This design was run with a modified .lib file in place of the original IHP SG13G2 PDK's. Gate delays, capacitances and power were changed (see the excerpt below), so these are not the results of the original IHP SG13G2. The PDK's .lef, .gds and wire RC files are unchanged.

$ cat src/rtl/riscv_mem_pkg.sv
// Shared encodings for the MEM stage: funct3 sizes, FSM states, byte-strobe constants.
// Also provides the size decode and alignment check used by the top and by the lane aligner.
package riscv_mem_pkg;

    localparam logic [2:0] F3_B  = 3'b000;
    localparam logic [2:0] F3_H  = 3'b001;
    localparam logic [2:0] F3_W  = 3'b010;
    localparam logic [2:0] F3_BU = 3'b100;
    localparam logic [2:0] F3_HU = 3'b101;

    localparam logic [3:0] WSTRB_B = 4'b0001;
    localparam logic [3:0] WSTRB_H = 4'b0011;
    localparam logic [3:0] WSTRB_W = 4'b1111;

    typedef enum logic {IDLE, WAIT} state_t;

    typedef enum logic [1:0] {SZ_B, SZ_H, SZ_W} size_t;

    // BU/HU only exist for loads; every other unknown code falls back to word.
    function automatic size_t acc_size(input logic [2:0] f3, input logic is_load);
        size_t sz;
        if (f3 == F3_B || (is_load && f3 == F3_BU)) begin
            sz = SZ_B;
        end else if (f3 == F3_H || (is_load && f3 == F3_HU)) begin
            sz = SZ_H;
        end else begin
            sz = SZ_W;
        end
        return sz;
    endfunction

    function automatic logic misaligned(input size_t sz, input logic [1:0] lo);
        logic bad;
        case (sz)
            SZ_H:    bad = lo[0];
            SZ_W:    bad = (lo != 2'b00);
            default: bad = 1'b0;
        endcase
        return bad;
    endfunction

endpackage

$ cat src/rtl/mem_lane_align.sv
// Combinational byte-lane steering: store replicate/strobe and load select/extend.
// Zero latency, no state, no backpressure.
module mem_lane_align
    import riscv_mem_pkg::*;
(
    input  logic [2:0]  funct3_i,
    input  logic        is_load_i,
    input  logic [1:0]  addr_lo_i,
    input  logic [31:0] store_data_i,
    input  logic [31:0] rdata_i,
    output logic [31:0] wdata_o,
    output logic [3:0]  wstrb_o,
    output logic [31:0] load_val_o
);

    size_t       sz;
    logic [7:0]  byte_v;
    logic [15:0] half_v;
    logic        sext;

    always_comb begin
        sz     = acc_size(funct3_i, is_load_i);
        byte_v = 8'(rdata_i >> {addr_lo_i, 3'b000});
        half_v = addr_lo_i[1] ? rdata_i[31:16] : rdata_i[15:0];
        // funct3[2] marks the unsigned load variants.
        sext   = ~funct3_i[2];

        wdata_o    = store_data_i;
        wstrb_o    = WSTRB_W;
        load_val_o = rdata_i;
        case (sz)
            SZ_B: begin
                wdata_o    = {4{store_data_i[7:0]}};
                wstrb_o    = WSTRB_B << addr_lo_i;
                load_val_o = {{24{sext & byte_v[7]}}, byte_v};
            end
            SZ_H: begin
                wdata_o    = {2{store_data_i[15:0]}};
                wstrb_o    = WSTRB_H << addr_lo_i;
                load_val_o = {{16{sext & half_v[15]}}, half_v};
            end
            default: begin
                wdata_o    = store_data_i;
                wstrb_o    = WSTRB_W;
                load_val_o = rdata_i;
            end
        endcase
    end

endmodule

$ cat src/rtl/mem_access_unit.sv
// MEM stage: one req/ack data-memory transaction per load/store, MEM/WB outputs registered (latency 1).
// Stalls upstream from the issuing cycle until the ack or timeout cycle; misaligned ops retire with no request.
module mem_access_unit
    import riscv_mem_pkg::*;
#(
    parameter int TIMEOUT = 16,
    parameter int AW      = 32
) (
    input  logic          clk,
    input  logic          reset,
    input  logic          ex_valid,
    input  logic [31:0]   alu_result,
    input  logic [31:0]   store_data,
    input  logic [2:0]    funct3,
    input  logic          MEM_ren_in,
    input  logic          MEM_wen_in,
    input  logic [4:0]    Rd_in,
    input  logic          WB_sel_in,
    input  logic          Reg_WB_in,
    output logic          stall,
    output logic          dmem_req,
    output logic          dmem_we,
    output logic [AW-3:0] dmem_addr,
    output logic [31:0]   dmem_wdata,
    output logic [3:0]    dmem_wstrb,
    input  logic          dmem_ack,
    input  logic [31:0]   dmem_rdata,
    output logic          wb_valid,
    output logic [31:0]   alu_out,
    output logic [31:0]   load_data,
    output logic [4:0]    Rd_out,
    output logic          WB_sel_out,
    output logic          Reg_WB_out,
    output logic          misalign_err,
    output logic          bus_err
);

    localparam int          CW       = $clog2(TIMEOUT);
    localparam logic [CW-1:0] CNT_LAST = CW'(TIMEOUT - 1);

    state_t        state_q, state_d;
    logic [CW-1:0] cnt_q, cnt_d;
    logic [31:0]   addr_q, addr_d;
    logic [31:0]   sdata_q, sdata_d;
    logic [2:0]    f3_q, f3_d;
    logic          we_q, we_d;
    logic [4:0]    rd_q, rd_d;
    logic          wbsel_q, wbsel_d;
    logic          regwb_q, regwb_d;

    logic          wb_valid_q, wb_valid_d;
    logic [31:0]   alu_out_q, alu_out_d;
    logic [31:0]   load_data_q, load_data_d;
    logic [4:0]    rd_out_q, rd_out_d;
    logic          wbsel_out_q, wbsel_out_d;
    logic          regwb_out_q, regwb_out_d;
    logic          mis_q, mis_d;
    logic          berr_q, berr_d;

    logic          stall_c;
    logic          mem_op;
    logic          in_bad;
    logic [31:0]   lane_wdata;
    logic [3:0]    lane_wstrb;
    logic [31:0]   lane_load;

    mem_lane_align u_lane (
        .funct3_i     (f3_q),
        .is_load_i    (~we_q),
        .addr_lo_i    (addr_q[1:0]),
        .store_data_i (sdata_q),
        .rdata_i      (dmem_rdata),
        .wdata_o      (lane_wdata),
        .wstrb_o      (lane_wstrb),
        .load_val_o   (lane_load)
    );

    assign mem_op = ex_valid & (MEM_ren_in | MEM_wen_in);
    assign in_bad = misaligned(acc_size(funct3, ~MEM_wen_in), alu_result[1:0]);

    always_comb begin
        state_d     = state_q;
        cnt_d       = cnt_q;
        addr_d      = addr_q;
        sdata_d     = sdata_q;
        f3_d        = f3_q;
        we_d        = we_q;
        rd_d        = rd_q;
        wbsel_d     = wbsel_q;
        regwb_d     = regwb_q;
        wb_valid_d  = 1'b0;
        alu_out_d   = alu_out_q;
        load_data_d = load_data_q;
        rd_out_d    = rd_out_q;
        wbsel_out_d = wbsel_out_q;
        regwb_out_d = regwb_out_q;
        mis_d       = 1'b0;
        berr_d      = 1'b0;
        stall_c     = 1'b0;

        case (state_q)
            IDLE: begin
                if (mem_op && !in_bad) begin
                    stall_c = 1'b1;
                    addr_d  = alu_result;
                    sdata_d = store_data;
                    f3_d    = funct3;
                    we_d    = MEM_wen_in;
                    rd_d    = Rd_in;
                    wbsel_d = WB_sel_in;
                    regwb_d = Reg_WB_in;
                    cnt_d   = '0;
                    state_d = WAIT;
                end else begin
                    // Non-mem pass-through, or a misaligned op retiring without a bus access.
                    wb_valid_d  = ex_valid;
                    alu_out_d   = alu_result;
                    load_data_d = 32'h0;
                    rd_out_d    = Rd_in;
                    wbsel_out_d = WB_sel_in;
                    regwb_out_d = Reg_WB_in & ~mem_op;
                    mis_d       = mem_op;
                end
            end
            WAIT: begin
                if (dmem_ack) begin
                    wb_valid_d  = 1'b1;
                    alu_out_d   = addr_q;
                    load_data_d = we_q ? 32'h0 : lane_load;
                    rd_out_d    = rd_q;
                    wbsel_out_d = wbsel_q;
                    regwb_out_d = regwb_q;
                    state_d     = IDLE;
                end else if (cnt_q == CNT_LAST) begin
                    wb_valid_d  = 1'b1;
                    alu_out_d   = addr_q;
                    load_data_d = 32'h0;
                    rd_out_d    = rd_q;
                    wbsel_out_d = wbsel_q;
                    regwb_out_d = 1'b0;
                    berr_d      = 1'b1;
                    state_d     = IDLE;
                end else begin
                    stall_c = 1'b1;
                    cnt_d   = cnt_q + 1'b1;
                end
            end
            default: state_d = IDLE;
        endcase
    end

    always_ff @(posedge clk) begin
        if (!reset) begin
            state_q     <= IDLE;
            cnt_q       <= '0;
            addr_q      <= '0;
            sdata_q     <= '0;
            f3_q        <= '0;
            we_q        <= 1'b0;
            rd_q        <= '0;
            wbsel_q     <= 1'b0;
            regwb_q     <= 1'b0;
            wb_valid_q  <= 1'b0;
            alu_out_q   <= '0;
            load_data_q <= '0;
            rd_out_q    <= '0;
            wbsel_out_q <= 1'b0;
            regwb_out_q <= 1'b0;
            mis_q       <= 1'b0;
            berr_q      <= 1'b0;
        end else begin
            state_q     <= state_d;
            cnt_q       <= cnt_d;
            addr_q      <= addr_d;
            sdata_q     <= sdata_d;
            f3_q        <= f3_d;
            we_q        <= we_d;
            rd_q        <= rd_d;
            wbsel_q     <= wbsel_d;
            regwb_q     <= regwb_d;
            wb_valid_q  <= wb_valid_d;
            alu_out_q   <= alu_out_d;
            load_data_q <= load_data_d;
            rd_out_q    <= rd_out_d;
            wbsel_out_q <= wbsel_out_d;
            regwb_out_q <= regwb_out_d;
            mis_q       <= mis_d;
            berr_q      <= berr_d;
        end
    end

    assign stall      = reset & stall_c;
    assign dmem_req   = (state_q == WAIT);
    assign dmem_we    = dmem_req & we_q;
    assign dmem_addr  = dmem_req ? addr_q[AW-1:2] : '0;
    assign dmem_wdata = (dmem_req && we_q) ? lane_wdata : 32'h0;
    assign dmem_wstrb = dmem_req ? (we_q ? lane_wstrb : WSTRB_W) : 4'h0;

    assign wb_valid     = wb_valid_q;
    assign alu_out      = alu_out_q;
    assign load_data    = load_data_q;
    assign Rd_out       = rd_out_q;
    assign WB_sel_out   = wbsel_out_q;
    assign Reg_WB_out   = regwb_out_q;
    assign misalign_err = mis_q;
    assign bus_err      = berr_q;

endmodule

$ cat config.mk
export PLATFORM = ihp-sg13g2
export DESIGN_NAME = mem_access_unit
export DESIGN_NICKNAME = d
export VERILOG_FILES = /design/src/rtl/riscv_mem_pkg.sv /design/src/rtl/mem_lane_align.sv /design/src/rtl/mem_access_unit.sv
export SDC_FILE = /design/constraint.sdc
export NUM_CORES = 1
export LEC_CHECK = 0
export ABC_CLOCK_PERIOD_IN_PS = 2100
export BUFFER_PORTS_ARGS = -buffer_cell sg13g2_buf_4
export CAP_MARGIN = 20
export CORE_MARGIN = 22
export CORE_UTILIZATION = 57
export CTS_CLUSTER_DIAMETER = 30
export DETAILED_ROUTE_END_ITERATION = 10
export GPL_TIMING_DRIVEN = 1
export LIB_FILES = /design/modified/sg13g2_stdcell_typ_1p20V_25C.lib
export PLACE_DENSITY = 0.88
export SYNTH_ARGS = -nofsm -noshare
export SYNTH_HDL_FRONTEND = slang
export SYNTH_SLANG_ARGS = --single-unit
$ cat constraint.sdc
create_clock -name clk -period 2.1 [get_ports clk]
set_clock_uncertainty 0.15 [all_clocks]
set_input_delay 0.42 -clock clk [delete_from_list [all_inputs] [get_ports clk]]
set_output_delay 0.42 -clock clk [all_outputs]
set_load 0.02 [all_outputs]
$ cat ihp-sg13g2_excerpts/config.mk
# Excerpt of ihp-sg13g2/config.mk
# The design's config.mk overrides what is set with ?=.
export DONT_USE_CELLS += \
sg13g2_lgcp_1 \
sg13g2_sighold \
sg13g2_slgcp_1 \
sg13g2_dfrbp_2
export IO_PLACER_V ?= Metal2
export IO_PLACER_H ?= Metal3
export MIN_ROUTING_LAYER    ?= Metal2
export MAX_ROUTING_LAYER    ?= Metal5
$ cat ihp-sg13g2_excerpts/tech.lef
# Excerpt of ihp-sg13g2/lef/sg13g2_tech.lef
LAYER Metal2
  TYPE ROUTING ;
  DIRECTION VERTICAL ;
  PITCH 0.48 ;
  WIDTH 0.20 ;
END Metal2
LAYER Metal3
  TYPE ROUTING ;
  DIRECTION HORIZONTAL ;
  PITCH 0.42 ;
  WIDTH 0.20 ;
END Metal3
LAYER Metal4
  TYPE ROUTING ;
  DIRECTION VERTICAL ;
  PITCH 0.48 ;
  WIDTH 0.20 ;
END Metal4
LAYER Metal5
  TYPE ROUTING ;
  DIRECTION HORIZONTAL ;
  PITCH 0.42 ;
  WIDTH 0.20 ;
END Metal5
# Excerpt of ihp-sg13g2/lef/sg13g2_stdcell.lef
SITE CoreSite
  CLASS CORE ;
  SIZE 0.48 BY 3.78 ;
END CoreSite
$ cat ihp-sg13g2_excerpts/setRC.tcl
# Excerpt of ihp-sg13g2/setRC.tcl
# Resistance in kohm and capacitance in pF, per um of wire. Final timing uses extracted values instead.
set_layer_rc -layer Metal2 -resistance 2.53519E-03 -capacitance 1.69121E-04
set_layer_rc -layer Metal3 -resistance 1.54329E-03 -capacitance 1.82832E-04
set_layer_rc -layer Metal4 -resistance 6.31424E-04 -capacitance 1.66454E-04
set_layer_rc -layer Metal5 -resistance 6.84051E-04 -capacitance 8.57431E-05
set_wire_rc -signal -resistance 2.07259E-03 -capacitance 1.73072E-04
set_wire_rc -clock -resistance 2.48603E-03 -capacitance 1.44812E-04
$ cat ihp-sg13g2_excerpts/modified/cells.lib
/* modified .lib: these are not the original PDK's values */
/* An excerpt, not the whole library; the values are the modified ones that the flow read. It holds,
   for a selection of cell families, the type with the most instances after synthesis (run 1). Some
   cells of the worst setup path after synthesis (run 1) are included. Delay tables are given for
   some arcs of that path, cut to the rows and columns near its slews and loads. Further tables are
   examples, with their first few index points only. Other cells, attributes and tables are omitted.
   */
/* /design/modified/sg13g2_stdcell_typ_1p20V_25C.lib (modified) */
library (sg13g2_stdcell_typ_1p20V_25C) {
  delay_model : table_lookup;
  capacitive_load_unit (1,pf);
  leakage_power_unit : "1pW";
  time_unit : "1ns";
  voltage_unit : "1V";
  input_threshold_pct_fall : 50;
  input_threshold_pct_rise : 50;
  nom_voltage : 1.2;
  output_threshold_pct_fall : 50;
  output_threshold_pct_rise : 50;
  slew_lower_threshold_pct_fall : 20;
  slew_lower_threshold_pct_rise : 20;
  slew_upper_threshold_pct_fall : 80;
  slew_upper_threshold_pct_rise : 80;
  power_lut_template (POWER_7x7ds1) {
    variable_1 : input_transition_time;
    variable_2 : total_output_net_capacitance;
  }
  lu_table_template (TIMING_DELAY_7x7ds1) {
    variable_1 : input_net_transition;
    variable_2 : total_output_net_capacitance;
  }
  power_lut_template (passive_POWER_7x1ds1) {
    variable_1 : input_transition_time;
  }
  cell (sg13g2_a21oi_1) {
    area : 9.072;
    cell_leakage_power : 112.187;
    pin (Y) {
      direction : "output";
      function : "!((A1*A2)+B1)";
      max_capacitance : 0.3;
      timing () {
        related_pin : "A1";
        timing_sense : negative_unate;
        timing_type : combinational;
        cell_rise (TIMING_DELAY_7x7ds1) {
          index_1 ("0.0186, 0.0966, 0.174");
          index_2 ("0.001, 0.0234");
          values ( \
            "0.0342444, 0.130453", \
            "0.0530329, 0.154148", \
            "0.0633177, 0.17407" \
          );
        }
      }
    }
    pin (A1) {
      direction : "input";
      capacitance : 0.00385782;
    }
    pin (A2) {
      direction : "input";
      capacitance : 0.00390335;
    }
    pin (B1) {
      direction : "input";
      capacitance : 0.00368421;
    }
  }
  cell (sg13g2_and2_1) {
    area : 9.072;
    cell_leakage_power : 170.636;
    pin (X) {
      direction : "output";
      function : "(A*B)";
      max_capacitance : 0.3;
      timing () {
        related_pin : "A";
        timing_sense : positive_unate;
        timing_type : combinational;
        cell_rise (TIMING_DELAY_7x7ds1) {
          index_1 ("0.0186, 0.0966");
          index_2 ("0.001, 0.0234");
          values ( \
            "0.0623196, 0.126977", \
            "0.092578, 0.15815" \
          );
        }
      }
    }
    pin (A) {
      direction : "input";
      capacitance : 0.00266969;
    }
    pin (B) {
      direction : "input";
      capacitance : 0.00266293;
    }
  }
  cell (sg13g2_buf_1) {
    area : 7.2576;
    cell_leakage_power : 195.261;
    pin (X) {
      direction : "output";
      function : "A";
      max_capacitance : 0.3;
    }
    pin (A) {
      direction : "input";
      capacitance : 0.00192388;
    }
  }
  cell (sg13g2_buf_2) {
    area : 9.072;
    pin (X) {
      direction : "output";
      function : "A";
      max_capacitance : 0.6;
      timing () {
        related_pin : "A";
        timing_sense : positive_unate;
        timing_type : combinational;
        cell_rise (TIMING_DELAY_7x7ds1) {
          index_1 ("0.0186, 0.0966");
          index_2 ("0.0468, 0.078, 0.1296");
          values ( \
            "0.141346, 0.190363, 0.270948", \
            "0.18449, 0.233453, 0.313982" \
          );
        }
      }
    }
    pin (A) {
      direction : "input";
      capacitance : 0.00222637;
    }
  }
  cell (sg13g2_buf_8) {
    area : 23.5872;
    pin (X) {
      direction : "output";
      function : "A";
      max_capacitance : 2.4;
      timing () {
        related_pin : "A";
        timing_sense : positive_unate;
        timing_type : combinational;
        cell_rise (TIMING_DELAY_7x7ds1) {
          index_1 ("0.0186, 0.0966, 0.174, 0.3294");
          index_2 ("0.001, 0.1872, 0.312");
          values ( \
            "0.0625748, 0.144156, 0.193287", \
            "0.10492, 0.187818, 0.236783", \
            "0.132469, 0.217567, 0.266426", \
            "0.172305, 0.262401, 0.310865" \
          );
        }
      }
    }
    pin (A) {
      direction : "input";
      capacitance : 0.00728091;
    }
  }
  cell (sg13g2_dfrbpq_1) {
    area : 48.9888;
    cell_leakage_power : 786.195;
    pin (Q) {
      direction : "output";
      function : "IQ";
      max_capacitance : 0.3;
      timing () {
        related_pin : "CLK";
        timing_sense : non_unate;
        timing_type : rising_edge;
        cell_rise (TIMING_DELAY_7x7ds1) {
          index_1 ("0.0186, 0.0966");
          index_2 ("0.001, 0.0234");
          values ( \
            "0.12036, 0.170598", \
            "0.14929, 0.199971" \
          );
        }
      }
    }
    pin (CLK) {
      direction : "input";
      capacitance : 0.00337901;
      internal_power () {
        rise_power (passive_POWER_7x1ds1) {
          index_1 ("0.0186, 0.0966");
          values ( \
            "0.0058548, 0.00565007" \
          );
        }
      }
    }
    pin (D) {
      direction : "input";
      capacitance : 0.00173194;
    }
    pin (RESET_B) {
      direction : "input";
      capacitance : 0.00620573;
    }
    ff (IQ,IQN) {
      clear : "RESET_B'";
      clocked_on : "CLK";
      next_state : "D";
    }
  }
  cell (sg13g2_inv_1) {
    area : 5.4432;
    cell_leakage_power : 95.1348;
    pin (Y) {
      direction : "output";
      function : "!(A)";
      max_capacitance : 0.3;
      timing () {
        related_pin : "A";
        timing_sense : negative_unate;
        timing_type : combinational;
        cell_fall (TIMING_DELAY_7x7ds1) {
          index_1 ("0.0186, 0.0966");
          index_2 ("0.001, 0.0234");
          values ( \
            "0.0176966, 0.0642119", \
            "0.0353189, 0.104886" \
          );
        }
      }
    }
    pin (A) {
      direction : "input";
      capacitance : 0.00335492;
    }
  }
  cell (sg13g2_mux2_1) {
    area : 18.144;
    cell_leakage_power : 359.655;
    pin (X) {
      direction : "output";
      function : "(!S*A0)+(S*A1)";
      max_capacitance : 0.3;
      timing () {
        related_pin : "A0";
        timing_sense : positive_unate;
        timing_type : combinational;
        cell_rise (TIMING_DELAY_7x7ds1) {
          index_1 ("0.0186, 0.0966, 0.174");
          index_2 ("0.001, 0.0234");
          values ( \
            "0.0886492, 0.167891", \
            "0.128499, 0.208114", \
            "0.155616, 0.236233" \
          );
        }
      }
    }
    pin (A0) {
      direction : "input";
      capacitance : 0.00300299;
    }
    pin (A1) {
      direction : "input";
      capacitance : 0.00311538;
    }
    pin (S) {
      direction : "input";
      capacitance : 0.00545433;
    }
  }
  cell (sg13g2_nand2_1) {
    area : 7.2576;
    cell_leakage_power : 89.3702;
    pin (Y) {
      direction : "output";
      function : "!(A*B)";
      max_capacitance : 0.3;
      timing () {
        related_pin : "A";
        timing_sense : negative_unate;
        timing_type : combinational;
        cell_rise (TIMING_DELAY_7x7ds1) {
          index_1 ("0.0186, 0.0966");
          index_2 ("0.001, 0.0234");
          values ( \
            "0.0270344, 0.103364", \
            "0.0520097, 0.15412" \
          );
        }
      }
      internal_power () {
        related_pin : "B";
        rise_power (POWER_7x7ds1) {
          index_1 ("0.0186, 0.0966, 0.174");
          index_2 ("0.001, 0.0234");
          values ( \
            "0.00178388, 0.0019188", \
            "0.00164437, 0.00179431", \
            "0.00175076, 0.00173792" \
          );
        }
      }
    }
    pin (A) {
      direction : "input";
      capacitance : 0.0031168;
    }
    pin (B) {
      direction : "input";
      capacitance : 0.00321637;
    }
  }
  cell (sg13g2_nor2_1) {
    area : 7.2576;
    cell_leakage_power : 85.4112;
    pin (Y) {
      direction : "output";
      function : "!(A+B)";
      max_capacitance : 0.3;
      timing () {
        related_pin : "A";
        timing_sense : negative_unate;
        timing_type : combinational;
        cell_rise (TIMING_DELAY_7x7ds1) {
          index_1 ("0.0186, 0.0966");
          index_2 ("0.001, 0.0234, 0.039");
          values ( \
            "0.049079, 0.202313, 0.307354", \
            "0.0767644, 0.238727, 0.344122" \
          );
        }
      }
    }
    pin (A) {
      direction : "input";
      capacitance : 0.00301027;
    }
    pin (B) {
      direction : "input";
      capacitance : 0.00288987;
    }
  }
  cell (sg13g2_o21ai_1) {
    area : 9.072;
    cell_leakage_power : 183.628;
    pin (Y) {
      direction : "output";
      function : "!((A1+A2)*B1)";
      max_capacitance : 0.3;
      timing () {
        related_pin : "A2";
        timing_sense : negative_unate;
        timing_type : combinational;
        cell_rise (TIMING_DELAY_7x7ds1) {
          index_1 ("0.0186, 0.0966");
          index_2 ("0.001, 0.0234");
          values ( \
            "0.0672564, 0.248819", \
            "0.101082, 0.289791" \
          );
        }
      }
      internal_power () {
        related_pin : "B1";
        rise_power (POWER_7x7ds1) {
          index_1 ("0.0186, 0.0966, 0.174");
          index_2 ("0.001, 0.0234");
          values ( \
            "0.000914854, 0.00119228", \
            "0.000832005, 0.00106478", \
            "0.000912103, 0.000986637" \
          );
        }
      }
    }
    pin (A1) {
      direction : "input";
      capacitance : 0.00306811;
    }
    pin (A2) {
      direction : "input";
      capacitance : 0.00303995;
    }
    pin (B1) {
      direction : "input";
      capacitance : 0.00292076;
    }
  }
  cell (sg13g2_or2_1) {
    area : 9.072;
    cell_leakage_power : 96.5118;
    pin (X) {
      direction : "output";
      function : "(A+B)";
      max_capacitance : 0.3;
    }
    pin (A) {
      direction : "input";
      capacitance : 0.00204906;
    }
    pin (B) {
      direction : "input";
      capacitance : 0.00190661;
    }
  }
  cell (sg13g2_or4_1) {
    area : 14.5152;
    pin (X) {
      direction : "output";
      function : "(A+B+C+D)";
      max_capacitance : 0.3;
      timing () {
        related_pin : "B";
        timing_sense : positive_unate;
        timing_type : combinational;
        cell_fall (TIMING_DELAY_7x7ds1) {
          index_1 ("0.0186, 0.0966, 0.174");
          index_2 ("0.001, 0.0234, 0.039");
          values ( \
            "0.188578, 0.278988, 0.321875", \
            "0.216165, 0.306739, 0.349813", \
            "0.236763, 0.327971, 0.37129" \
          );
        }
      }
    }
    pin (A) {
      direction : "input";
      capacitance : 0.00214792;
    }
    pin (B) {
      direction : "input";
      capacitance : 0.00207263;
    }
    pin (C) {
      direction : "input";
      capacitance : 0.00204544;
    }
    pin (D) {
      direction : "input";
      capacitance : 0.0019773;
    }
  }
  cell (sg13g2_tiehi) {
    area : 7.2576;
    cell_leakage_power : 71.4213;
    pin (L_HI) {
      direction : "output";
      function : "1";
    }
  }
  cell (sg13g2_xor2_1) {
    area : 14.5152;
    cell_leakage_power : 321.582;
    pin (X) {
      direction : "output";
      function : "(A^B)";
      max_capacitance : 0.3;
      timing () {
        related_pin : "A";
        timing_sense : non_unate;
        timing_type : combinational;
        cell_rise (TIMING_DELAY_7x7ds1) {
          index_1 ("0.0186, 0.0966");
          index_2 ("0.001, 0.0234, 0.039");
          values ( \
            "0.0546154, 0.17732, 0.261361", \
            "0.0812258, 0.208103, 0.292417" \
          );
        }
      }
    }
    pin (A) {
      direction : "input";
      capacitance : 0.00695178;
    }
    pin (B) {
      direction : "input";
      capacitance : 0.00621409;
    }
  }
}
(results with the modified .lib)
### The excerpt's cells in the synthesized netlist (run 1)

Instances and area:

| cell | count | total area (sq um) |
|---|---|---|
| nand2_1 | 174 | 1262.8 |
| o21ai_1 | 157 | 1424.3 |
| dfrbpq_1 | 154 | 7544.3 |
| a21oi_1 | 84 | 762.0 |
| and2_1 | 57 | 517.1 |
| buf_1 | 41 | 297.6 |
| nor2_1 | 26 | 188.7 |
| buf_2 | 24 | 217.7 |
| mux2_1 | 19 | 344.7 |
| inv_1 | 9 | 49.0 |
| buf_8 | 5 | 117.9 |
| xor2_1 | 2 | 29.0 |
| or2_1 | 2 | 18.1 |
| or4_1 | 1 | 14.5 |
| tiehi | 1 | 7.3 |
| types not in the excerpt (19) | 173 | 1877.5 |
| total | 929 | 14672.6 |

### Worst setup path after synthesis (run 1), arc by arc

Ideal clock, no wire load.

| start of the path | value |
|---|---|
| path type | in2out |
| arrival at the input port | 0.4200 ns |

Arc by arc:

| cell | arc | edges | input transition (ns) | fanout | output load (pF) | arc delay (ns) |
|---|---|---|---|---|---|---|
| buf_8 | A->X | rise->rise | 0.0000 | 6 | 0.0172 | 0.0595 |
| inv_1 | A->Y | rise->fall | 0.0238 | 3 | 0.0092 | 0.0365 |
| or4_1 | B->X | fall->fall | 0.0312 | 2 | 0.0057 | 0.2122 |
| o21ai_1 | A2->Y | fall->rise | 0.0529 | 1 | 0.0074 | 0.1349 |
| buf_8 | A->X | rise->rise | 0.1293 | 9 | 0.0276 | 0.1286 |
| buf_2 | A->X | rise->rise | 0.0361 | 10 | 0.0528 | 0.1605 |

| at the end point | value |
|---|---|
| data arrival time | 1.1523 ns |
| data required time | 1.5300 ns |
| path slack | 0.3777 ns |

(results with the modified .lib)
==> run_results.csv, run 1 <==
group,metric,value,unit
grt,gr-usage-all-layers,12.0,%
cells_and_area,layout.cells.non_filler,1432,
clocking,max_clock_buf_depth,3,
worst_setup_path,crit_type,"reg -> out",
die,dieWidth,204,um
outcome,run_status,"complete, but fails checks",
cells_and_area,num-nets-final,1540,
route,num_vias,8166,
min_path,min-delay-path-class,"in -> reg",
worst_setup_path,element_type_at_the_critical_path_end,"output port",
worst_setup_path,timing.critical_path.slowest_stage_cell,"buf_1",
power,ir_drop,4520,uV
power,combinationalPowerShare,11.2,%
clocking,clock-sinks,154,
grt,grt_start_max_net_pins,17,
die,initial_core_util,57.6,%
clocking,clock-root-buffer,"buf_8",
worst_setup_path,crit_path_max_incr_delay,220,ps
route,route.layer.metal2.wl,20200,um
worst_setup_path,cell_chain_of_the_critical_path,"buf_1 > buf_2 > buf_1 > and2_1 > buf_4",
clocking,worst_skew_pair.late_latency,400,ps
route,drt_wl_total,38100,um
die,floorplan.die_area,0.0418,mm2
clocking,cts_max_level,5,
cells_and_area,num_antenna_cells,0,
logic_synthesis,synth-seq-cells,154,
die,core,0.0255,mm2
sta,setup_violations,0,
power,seq_power_share,39.1,%
logic_synthesis,yosysUniqueCellTypes,34,
worst_setup_path,critPathTopFamily,"buffers and inverters",
logic_synthesis,synth.cell_area,0.0147,mm2
power,switching_share,25.8,%
worst_setup_path,worst_ep_required_time,1530,ps
die,tapCellCount,0,
logic_synthesis,synth_top_cell_by_area,"dfrbpq_1",
sta,achievable-frequency,0.495,GHz
sta,timing.slew.headroom,75.8,%
route,drtIter0Drc,496,
grt,antenna_violations_before_repair,0,
clocking,tritoncts.num_buffers,49,
die,fp-row-count,42,
route,firstDrtPassIters,5,
power,internal_power,4.27,mW
power,switching_power,1.48,mW
logic_synthesis,netlist_top_cells_area,"dfrbpq_1, o21ai_1, nand2_1, a21oi_1, nand3_1",
logic_synthesis,yosys_warnings,1,
placed_design,dp_hpwl,30800,um
cells_and_area,final_layout_size_suffix_gt1_share,23.0,%
cells_and_area,area_growth_syn_to_layout,43.7,%
grt,first_pass_grt_wire_length,57000,um
die,die_height,204,um
worst_setup_path,critical_path_peak_fanout,8,
outcome,failed_checks,"fanout limit",
route,drt_wl_cell,26.6,um
grt,globalRouteOverflowTotal,0,
worst_setup_path,path_buf_inv,4,
sta,rsz_0062_raised_after_global_routing,"false",
logic_synthesis,sequential_element_share_of_the_synthesized_area,51.4,%
logic_synthesis,postSynthAreaPerCell,15.8,um2
placed_design,numPlacedInstances,1374,
die,io_pins,255,
route,final_antenna_net_count,0,
clocking,clk_pin_slew,30,ps
route,metal3_wirelength,15900,um
route,vias_per_cell,5.70,
power,power-per-cell-area,273,mW/mm2
grt,number_of_global_route_vias_before_repair,7985,
sta,report.final.hold_viol_count,0,
placed_design,buffer_ports.inserted,254,
worst_setup_path,critical_path.most_common_cell,"buf_1",
cells_and_area,final_util,82.8,%
route,metal4RoutedLength,1930,um
route,top_signal_layer_used,"Metal5",
worst_setup_path,arrival,1450,ps
logic_synthesis,post_synth_inst_count,929,
clocking,clock_tree_from_tritoncts,"done",
logic_synthesis,synth_top_area_share,51.4,%
sta,drv_fanout,1,
route,post-route-drc-count,0,
power,p_clk_share,49.6,%
job,max_cap_violations,0,
logic_synthesis,dominant_synthesized_flop_cell,"dfrbpq_1",
power,leakage_power,660,nW
placed_design,gp_routability_congestion,0.612,
sta,layout_min_cycle_time,2020,ps
sta,worst_slew_pin_slew,608,ps
sta,fin_crit_sh,96.2,%
sta,final_max_slew_viol_count,0,
worst_setup_path,startpoint_type,"flip-flop",
[what timing repair did]
item | CTS | global route
setup endpoints to repair | 4 | 15
pin swaps | 1 | 1
setup buffers | 3 | 0
gates resized for setup | 1 | 6
hold buffers | 0 | 0
[metal layers]
layer,vias up,GRT usage (%)
Metal4,8,0.138
Metal1,4160,-
Metal5,-,0
Metal3,295,17.4
Metal2,3703,32.0
[placed cells by master, fill, tap and decap left out, drive strengths merged, types with 5 or more instances in the layout]
master / instances
nor3: 16
nor2: 29
o21ai: 157
inv: 15
nand2: 174
nand2b: 10
dfrbpq: 154
buf: 429
a21oi: 85
tiehi: 154
a22oi: 12
nand3: 81
mux2: 20
and3: 5
nand3b: 5
a21o: 15
and2: 57
[registers in the layout, indices dropped and copies added (netlist names), 3 cells and up]
name and flops:
cnt_q 4, load_data 32, sdata_q 32, alu_out 32
rd_q 5, addr_q 32, Rd_out 5, f3_q 3
[cell type report]
cell class,count,area [um2]
clock buffers,49,1500
repair buffers,380,4630
flip-flops and latches,154,7540
fillers,1004,4370
inverters,9,49.0
clock inverters,6,32.7
tie cells,154,1120
multi-input cells,680,6200
[synthesized netlist by cell type (all sizes together), types with 12 or more instances]
cell type and instances:
nor3 16, a21o 15, a22oi 12, nand3 81, nand2 174, dfrbpq 154
and2 57, mux2 20, buf 85, nor2 29, a21oi 85, o21ai 157
[worst paths after layout]
path                               from                          to  slack [ps]  cells past startpoint
setup / recovery    dmem_req$_SDFF_PN0_                dmem_addr[4]          80                      5
hold / removal                 dmem_ack          bus_err$_SDFF_PP0_          40                      2
setup reg to reg    dmem_req$_SDFF_PN0_  load_data[28]$_SDFFE_PN0P_         270                      9
hold reg to reg   cnt_q[3]$_SDFFE_PN0P_       cnt_q[3]$_SDFFE_PN0P_          80                      2
[worst reg2reg max path, delay by kind of cell (launching register included)]
family                 cells  stage delay (ps)
AND/OR/NAND/NOR            2              360
AO/OA/AOI/OAI              2              200
buffers and inverters      5              830
flip-flops                 1              180
[through the flow]
step                TNS (ps)  worst slack [ps]  hold WS, ps  total power [mW]  area [um2]
floorplan                  0               378         59.7              2.60       15800
global placement       -3060              -115         70.7              2.88       19500
detailed placement     -4970              -168         76.1              2.90       19500
CTS                        0              3.65         20.6              5.76       21100
global route               0              5.72         15.4              5.98       21100
finish                     0              80.8         40.1              5.75       21100
[kinds of logic after synthesis]
logic type,after synthesis,synth area share (%)
simple gates,387,22.0
other cells,1,0.0495
buf+inv,94,6.34
compound gates,270,17.3
xor+xnor,2,0.198
flops,154,51.4
mux,21,2.75
[power by group through the flow]
stage                     Sequential (mW)  Combinational (mW)  Clock (mW)
after floorplan                      2.29               0.315           0
after global placement               2.27               0.610           0
after detailed placement             2.27               0.627           0
after CTS                            2.25               0.634        2.87
after global routing                 2.26               0.706        3.01
final                                2.25               0.647        2.86
Power figures use the tool's default switching activity.
==> run 2: changes to the inputs <==
BUFFER_PORTS_ARGS = unset   (was -buffer_cell sg13g2_buf_4)
CORE_MARGIN = 24   (was 22)
CORE_UTILIZATION = 62   (was 57)
DONT_BUFFER_PORTS = 1   (was unset)
PLACE_DENSITY = 0.82   (was 0.88)
(results with the modified .lib)
==> run 2 against run 1 <==
Against the previous run: the run ends with hold timing, fanout limit unresolved; combinational power decreased by 26%; routed wire length increased by 6.6%; hold slack got worse by 52 ps; cell area decreased by 12%; critical path type unchanged.
==> run_results.csv, run 2 (synthesis results as in run 1) <==
group,metric,value,unit
power,power-per-cell-area,305,mW/mm2
clocking,max_clock_buf_depth,3,
sta,final_max_slew_viol_count,0,
cells_and_area,num-nets-final,1350,
worst_setup_path,crit_type,"reg -> out",
grt,number_of_global_route_vias_before_repair,7669,
power,p_clk_share,50.9,%
worst_setup_path,startpoint_type,"flip-flop",
route,vias_per_cell,6.48,
job,max_cap_violations,0,
power,switching_share,26.0,%
power,leakage_power,615,nW
clocking,clk_pin_slew,30,ps
worst_setup_path,critical_path_peak_fanout,7,
route,top_signal_layer_used,"Metal5",
worst_setup_path,r2r_setup_slack,340,ps
min_path,holdPathStages,1,
sta,timing.slew.headroom,75.5,%
cells_and_area,final_common_cell,"nand2_1",
min_path,hold_start,"reset",
cells_and_area,num_antenna_cells,0,
clocking,clock-root-buffer,"buf_8",
sta,layout_min_cycle_time,2000,ps
sta,worst_slew_pin_slew,614,ps
placed_design,gp_routability_congestion,0.580,
outcome,run_status,"complete, but fails checks",
clocking,cts_max_level,5,
route,metal3_wirelength,16800,um
route,final_antenna_net_count,0,
sta,report.final.hold_viol_count,2,
sta,setup_violations,0,
placed_design,dp_hpwl,27400,um
power,power_total,5.67,mW
clocking,worst_skew_pair.late_latency,400,ps
route,drt_wl_total,40600,um
die,dieWidth,202,um
power,seq_power_share,40.7,%
grt,globalRouteOverflowTotal,0,
grt,gr-usage-all-layers,12.7,%
worst_setup_path,r2r-start,"dmem_req$_SDFF_PN0_",
clocking,tritoncts.num_buffers,49,
cells_and_area,area_growth_syn_to_layout,26.8,%
sta,holdWs,-12.2,ps
power,combinationalPowerShare,8.4,%
worst_setup_path,arrival,1430,ps
route,num_vias,8043,
worst_setup_path,worst_ep_required_time,1530,ps
die,die_height,202,um
grt,grt_start_max_net_pins,151,
route,post-route-drc-count,0,
sta,drv_fanout,1,
worst_setup_path,r2r_end,"load_data[19]$_SDFFE_PN0P_",
route,metal4RoutedLength,2840,um
die,initial_core_util,63.2,%
outcome,failed_checks,"hold timing, fanout limit",
grt,antenna_violations_before_repair,0,
die,io_pins,255,
power,switching_power,1.47,mW
sta,final.setup.tns,0,ps
power,ir_drop,4200,uV
placed_design,buffer_ports.inserted,0,
die,fp-row-count,40,
die,tapCellCount,0,
cells_and_area,commonest_cells_after_routing_fill_and_taps_aside,"nand2_1, o21ai_1, dfrbpq_1, tiehi, buf_1",
grt,first_pass_grt_wire_length,59600,um
sta,rsz_0062_raised_after_global_routing,"false",
cells_and_area,final_layout_size_suffix_gt1_share,6.04,%
power,internal_power,4.20,mW
clocking,postCtsSetupRepairBufs,0,
route,firstDrtPassIters,4,
clocking,clock_tree_from_tritoncts,"done",
worst_setup_path,element_type_at_the_critical_path_end,"output port",
route,drt_wl_cell,32.7,um
die,floorplan.die_area,0.0407,mm2
sta,fin_crit_sh,95.1,%
route,route.layer.metal2.wl,20900,um
clocking,clock-sinks,154,
min_path,timing.hold.worst_endpoint,"addr_q[0]$_SDFFE_PN0P_",
route,drtIter0Drc,701,
die,core,0.0232,mm2
sta,achievable-frequency,0.501,GHz
min_path,min-delay-path-class,"in -> reg",
worst_setup_path,r2r.worst_path.cells,7,
-- run 2: cell types whose count changed in the layout (fill, tap and decap cells not counted) --
cell	change
buf_1	-19
dlygate4sd3_1	+83
nor2b_2	-1
buf_4	-254
nor2b_1	+1
-- run 2: critical path, cell delays in order (launching register included) --
cell and delay [ps]:
dfrbpq_1 240, a21o_1 170, buf_1 190, nor2_1 100, nor3_1 160, buf_2 170
-- run 2: what timing repair did --
item,CTS,global route
endpoints found under the setup margin,0,27
resized for setup,0,5
hold buffers,82,1
hold endpoints to repair,105,1
-- run 2: metal layers --
metal / vias up / global-route usage, %
Metal1: 3771 / -
Metal5: - / 0
Metal2: 3797 / 33.5
Metal4: 14 / 0.627
Metal3: 461 / 18.5
-- run 2: area by class of cell --
class                   instances  area [um2]
clock inverters                 6        32.7
flip-flops and latches        154        7540
multi-input cells             680        6200
tie cells                     154        1120
fillers                       849        4610
inverters                       9        49.0
clock buffers                  49        1500
repair buffers                190        2160
-- run 2: worst max path at each step --
| stage | startpoint | to | depth (start not counted) |
|---|---|---|---|
| after floorplan | reset | stall | 6 |
| after CTS | we_q$_SDFFE_PN0P_ | dmem_wdata[29] | 4 |
| after global placement | MEM_wen_in | WB_sel_out$_SDFFE_PN0P_ | 7 |
| after detailed placement | MEM_wen_in | Rd_out[1]$_SDFFE_PN0P_ | 7 |
| final | we_q$_SDFFE_PN0P_ | dmem_wdata[29] | 5 |
| after global routing | we_q$_SDFFE_PN0P_ | dmem_wdata[29] | 5 |
-- run 2: power by group through the flow --
stage	clock (mW)	sequential, mW	combinational, mW
after detailed placement	0	2.33	0.349
final	2.89	2.31	0.476
after CTS	2.87	2.31	0.441
after global placement	0	2.33	0.338
after floorplan	0	2.29	0.315
after global routing	3.03	2.32	0.523
-- run 2: through the flow --
step | cell area, um2 | hold slack [ps] | util (%) | worst slack [ps] | cells
6_report | 18600 | -12.2 | 80.1 | 104 | 1242
5_1_grt | 18600 | 1.04 | 80.1 | 3.43 | 1242
4_1_cts | 18600 | 0.0674 | 80.0 | 9.90 | 1241
3_5_place_dp | 15700 | 77.8 | 67.6 | 131 | 1104
3_3_place_gp | 15700 | 70.2 | 67.6 | 188 | 1104
2_1_floorplan | 15800 | 59.7 | - | 378 | 1082
==> run 3: changes to the inputs <==
ABC_CLOCK_PERIOD_IN_PS = 2150   (was 2100)
clock period = 2.15 ns   (was 2.1 ns; I/O delays follow)
(results with the modified .lib)
==> run 3 against run 2 <==
Against the previous run: the flow finishes with violations (fanout limit); first-iteration DRC count shrank 5.3%; combinational power shrank 4.6%; count of clock-buffer cells in the layout is the same; routed wire length shrank 3.8%; critical path depth shrank 1; register-to-register slack gained 30 ps; clock power shrank 3%; global-route usage shrank 0.45 points; critical path type unchanged.
==> run_results.csv, run 3 (synthesis results as in run 1) <==
group,metric,value,unit
cells_and_area,area_growth_syn_to_layout,26.5,%
route,vias_per_cell,6.29,
worst_setup_path,critPathCapture,"dmem_wdata[8]",
grt,gr-usage-all-layers,12.3,%
die,core,0.0232,mm2
sta,rsz_0062_raised_after_global_routing,"false",
route,drt_wl_cell,31.4,um
clocking,clock-root-buffer,"buf_8",
outcome,run_status,"complete, but fails checks",
outcome,failed_checks,"fanout limit",
sta,layout_min_cycle_time,2020,ps
clocking,cts_max_level,5,
grt,first_pass_grt_wire_length,57600,um
cells_and_area,num_antenna_cells,0,
cells_and_area,commonest_cells_after_routing_fill_and_taps_aside,"nand2_1, o21ai_1, dfrbpq_1, tiehi, buf_1",
clocking,clock-sinks,154,
placed_design,buffer_ports.inserted,0,
worst_setup_path,element_type_at_the_critical_path_end,"output port",
die,die_height,202,um
sta,worst_slew_pin_slew,667,ps
sta,achievable-frequency,0.494,GHz
clocking,clk_pin_slew,30,ps
worst_setup_path,arrival,1440,ps
sta,timing.slew.headroom,73.4,%
route,drt_wl_total,39100,um
die,floorplan.die_area,0.0407,mm2
worst_setup_path,r2r.worst_path.cells,7,
sta,setup_violations,0,
placed_design,gp_routability_congestion,0.572,
worst_setup_path,crit_type,"reg -> out",
sta,final_max_slew_viol_count,0,
die,initial_core_util,63.2,%
clocking,clock_tree_from_tritoncts,"done",
worst_setup_path,critical_path_peak_fanout,8,
sta,fin_crit_sh,94.2,%
worst_setup_path,critPathLaunch,"f3_q[0]$_SDFFE_PN0P_",
route,num_vias,7821,
die,io_pins,255,
cells_and_area,final_layout_size_suffix_gt1_share,5.47,%
clocking,max_clock_buf_depth,3,
cells_and_area,final_common_cell,"nand2_1",
grt,grt_start_max_net_pins,151,
power,power-per-cell-area,296,mW/mm2
grt,globalRouteOverflowTotal,0,
cells_and_area,final_util,79.9,%
clocking,tritoncts.num_buffers,49,
min_path,min-delay-path-class,"in -> reg",
sta,report.final.hold_viol_count,0,
worst_setup_path,startpoint_type,"flip-flop",
worst_setup_path,r2r_setup_slack,370,ps
route,final_antenna_net_count,0,
clocking,postCtsSetupRepairBufs,0,
job,max_cap_violations,0,
die,fp-row-count,40,
sta,final.setup.tns,0,ps
clocking,worst_skew_pair.late_latency,390,ps
worst_setup_path,r2r-start,"we_q$_SDFFE_PN0P_",
power,leakage_power,609,nW
power,ir_drop,7540,uV
die,tapCellCount,0,
worst_setup_path,r2r_end,"load_data[30]$_SDFFE_PN0P_",
route,firstDrtPassIters,4,
placed_design,dp_hpwl,27700,um
route,post-route-drc-count,0,
grt,antenna_violations_before_repair,0,
cells_and_area,num-nets-final,1351,
die,dieWidth,202,um
grt,number_of_global_route_vias_before_repair,7512,
route,drtIter0Drc,664,
cells_and_area,fillCellCount,880,
sta,drv_fanout,1,
worst_setup_path,worst_ep_required_time,1570,ps
run 3: cell types whose count changed in the layout (fill, tap and decap cells not counted), sizes merged:
cell	change
buf	+6
dlygate4sd3	-5
run 3: layout make-up:
type                            instances  area [um2]  area share, %
Sequential cell                       154        7540           40.7
Tie cell                              154        1120           6.02
Timing Repair Buffer                  191        2120           11.4
Clock inverter                          6        32.7          0.176
Inverter                                9        49.0          0.264
Clock buffer                           49        1500           8.11
Multi-Input combinational cell        680        6190           33.4
run 3: through the flow:
step / cells / worst slack, ps / power (mW) / cell area [um2] / hold WS (ps)
floorplan: 1082 / 408 / 2.54 / 15800 / 59.7
global placement: 1110 / 271 / 2.60 / 15700 / 73.2
detailed placement: 1110 / 207 / 2.61 / 15700 / 75.5
CTS: 1233 / 54.5 / 5.46 / 18400 / 0.277
global route: 1243 / 4.56 / 5.70 / 18600 / -2.55
finish: 1243 / 125 / 5.50 / 18600 / 19.4
run 3: timing repair:
| action | 4_1_cts | 5_1_grt |
|---|---|---|
| endpoints found under the hold margin | 85 | 10 |
| resized for setup | 0 | 2 |
| hold buffers | 68 | 10 |
| setup endpoints to repair | 0 | 16 |
run 3: critical path: stages (launching register included):
cell	delay (ps)
dfrbpq_1	190
buf_1	260
nand2b_1	280
nand2_1	150
a21oi_1	170
run 3: power by group:
group	internal, mW	switching (mW)
registers	2.14	0.110
logic	0.161	0.293
clock network	1.79	1.00
total	4.09	1.40
run 3: metal layers:
metal | global-route usage [%] | vias up | wire, um
Metal5 | 0 | - | 8
Metal4 | 0.690 | 5 | 2380
Metal3 | 18.1 | 345 | 16300
Metal2 | 31.8 | 3700 | 20400
Metal1 | - | 3771 | -
run 3: how the worst min path moves through the flow:
stage / start / cells past startpoint / end / slack [ps]
2_1_floorplan: cnt_q[3]$_SDFFE_PN0P_ / 2 / cnt_q[3]$_SDFFE_PN0P_ / 60
3_3_place_gp: cnt_q[3]$_SDFFE_PN0P_ / 2 / cnt_q[3]$_SDFFE_PN0P_ / 70
3_5_place_dp: cnt_q[3]$_SDFFE_PN0P_ / 2 / cnt_q[3]$_SDFFE_PN0P_ / 80
4_1_cts: alu_result[27] / 2 / addr_q[27]$_SDFFE_PN0P_ / 0.3
5_1_grt: dmem_rdata[27] / 2 / load_data[27]$_SDFFE_PN0P_ / -3
6_report: store_data[26] / 2 / sdata_q[26]$_SDFFE_PN0P_ / 20
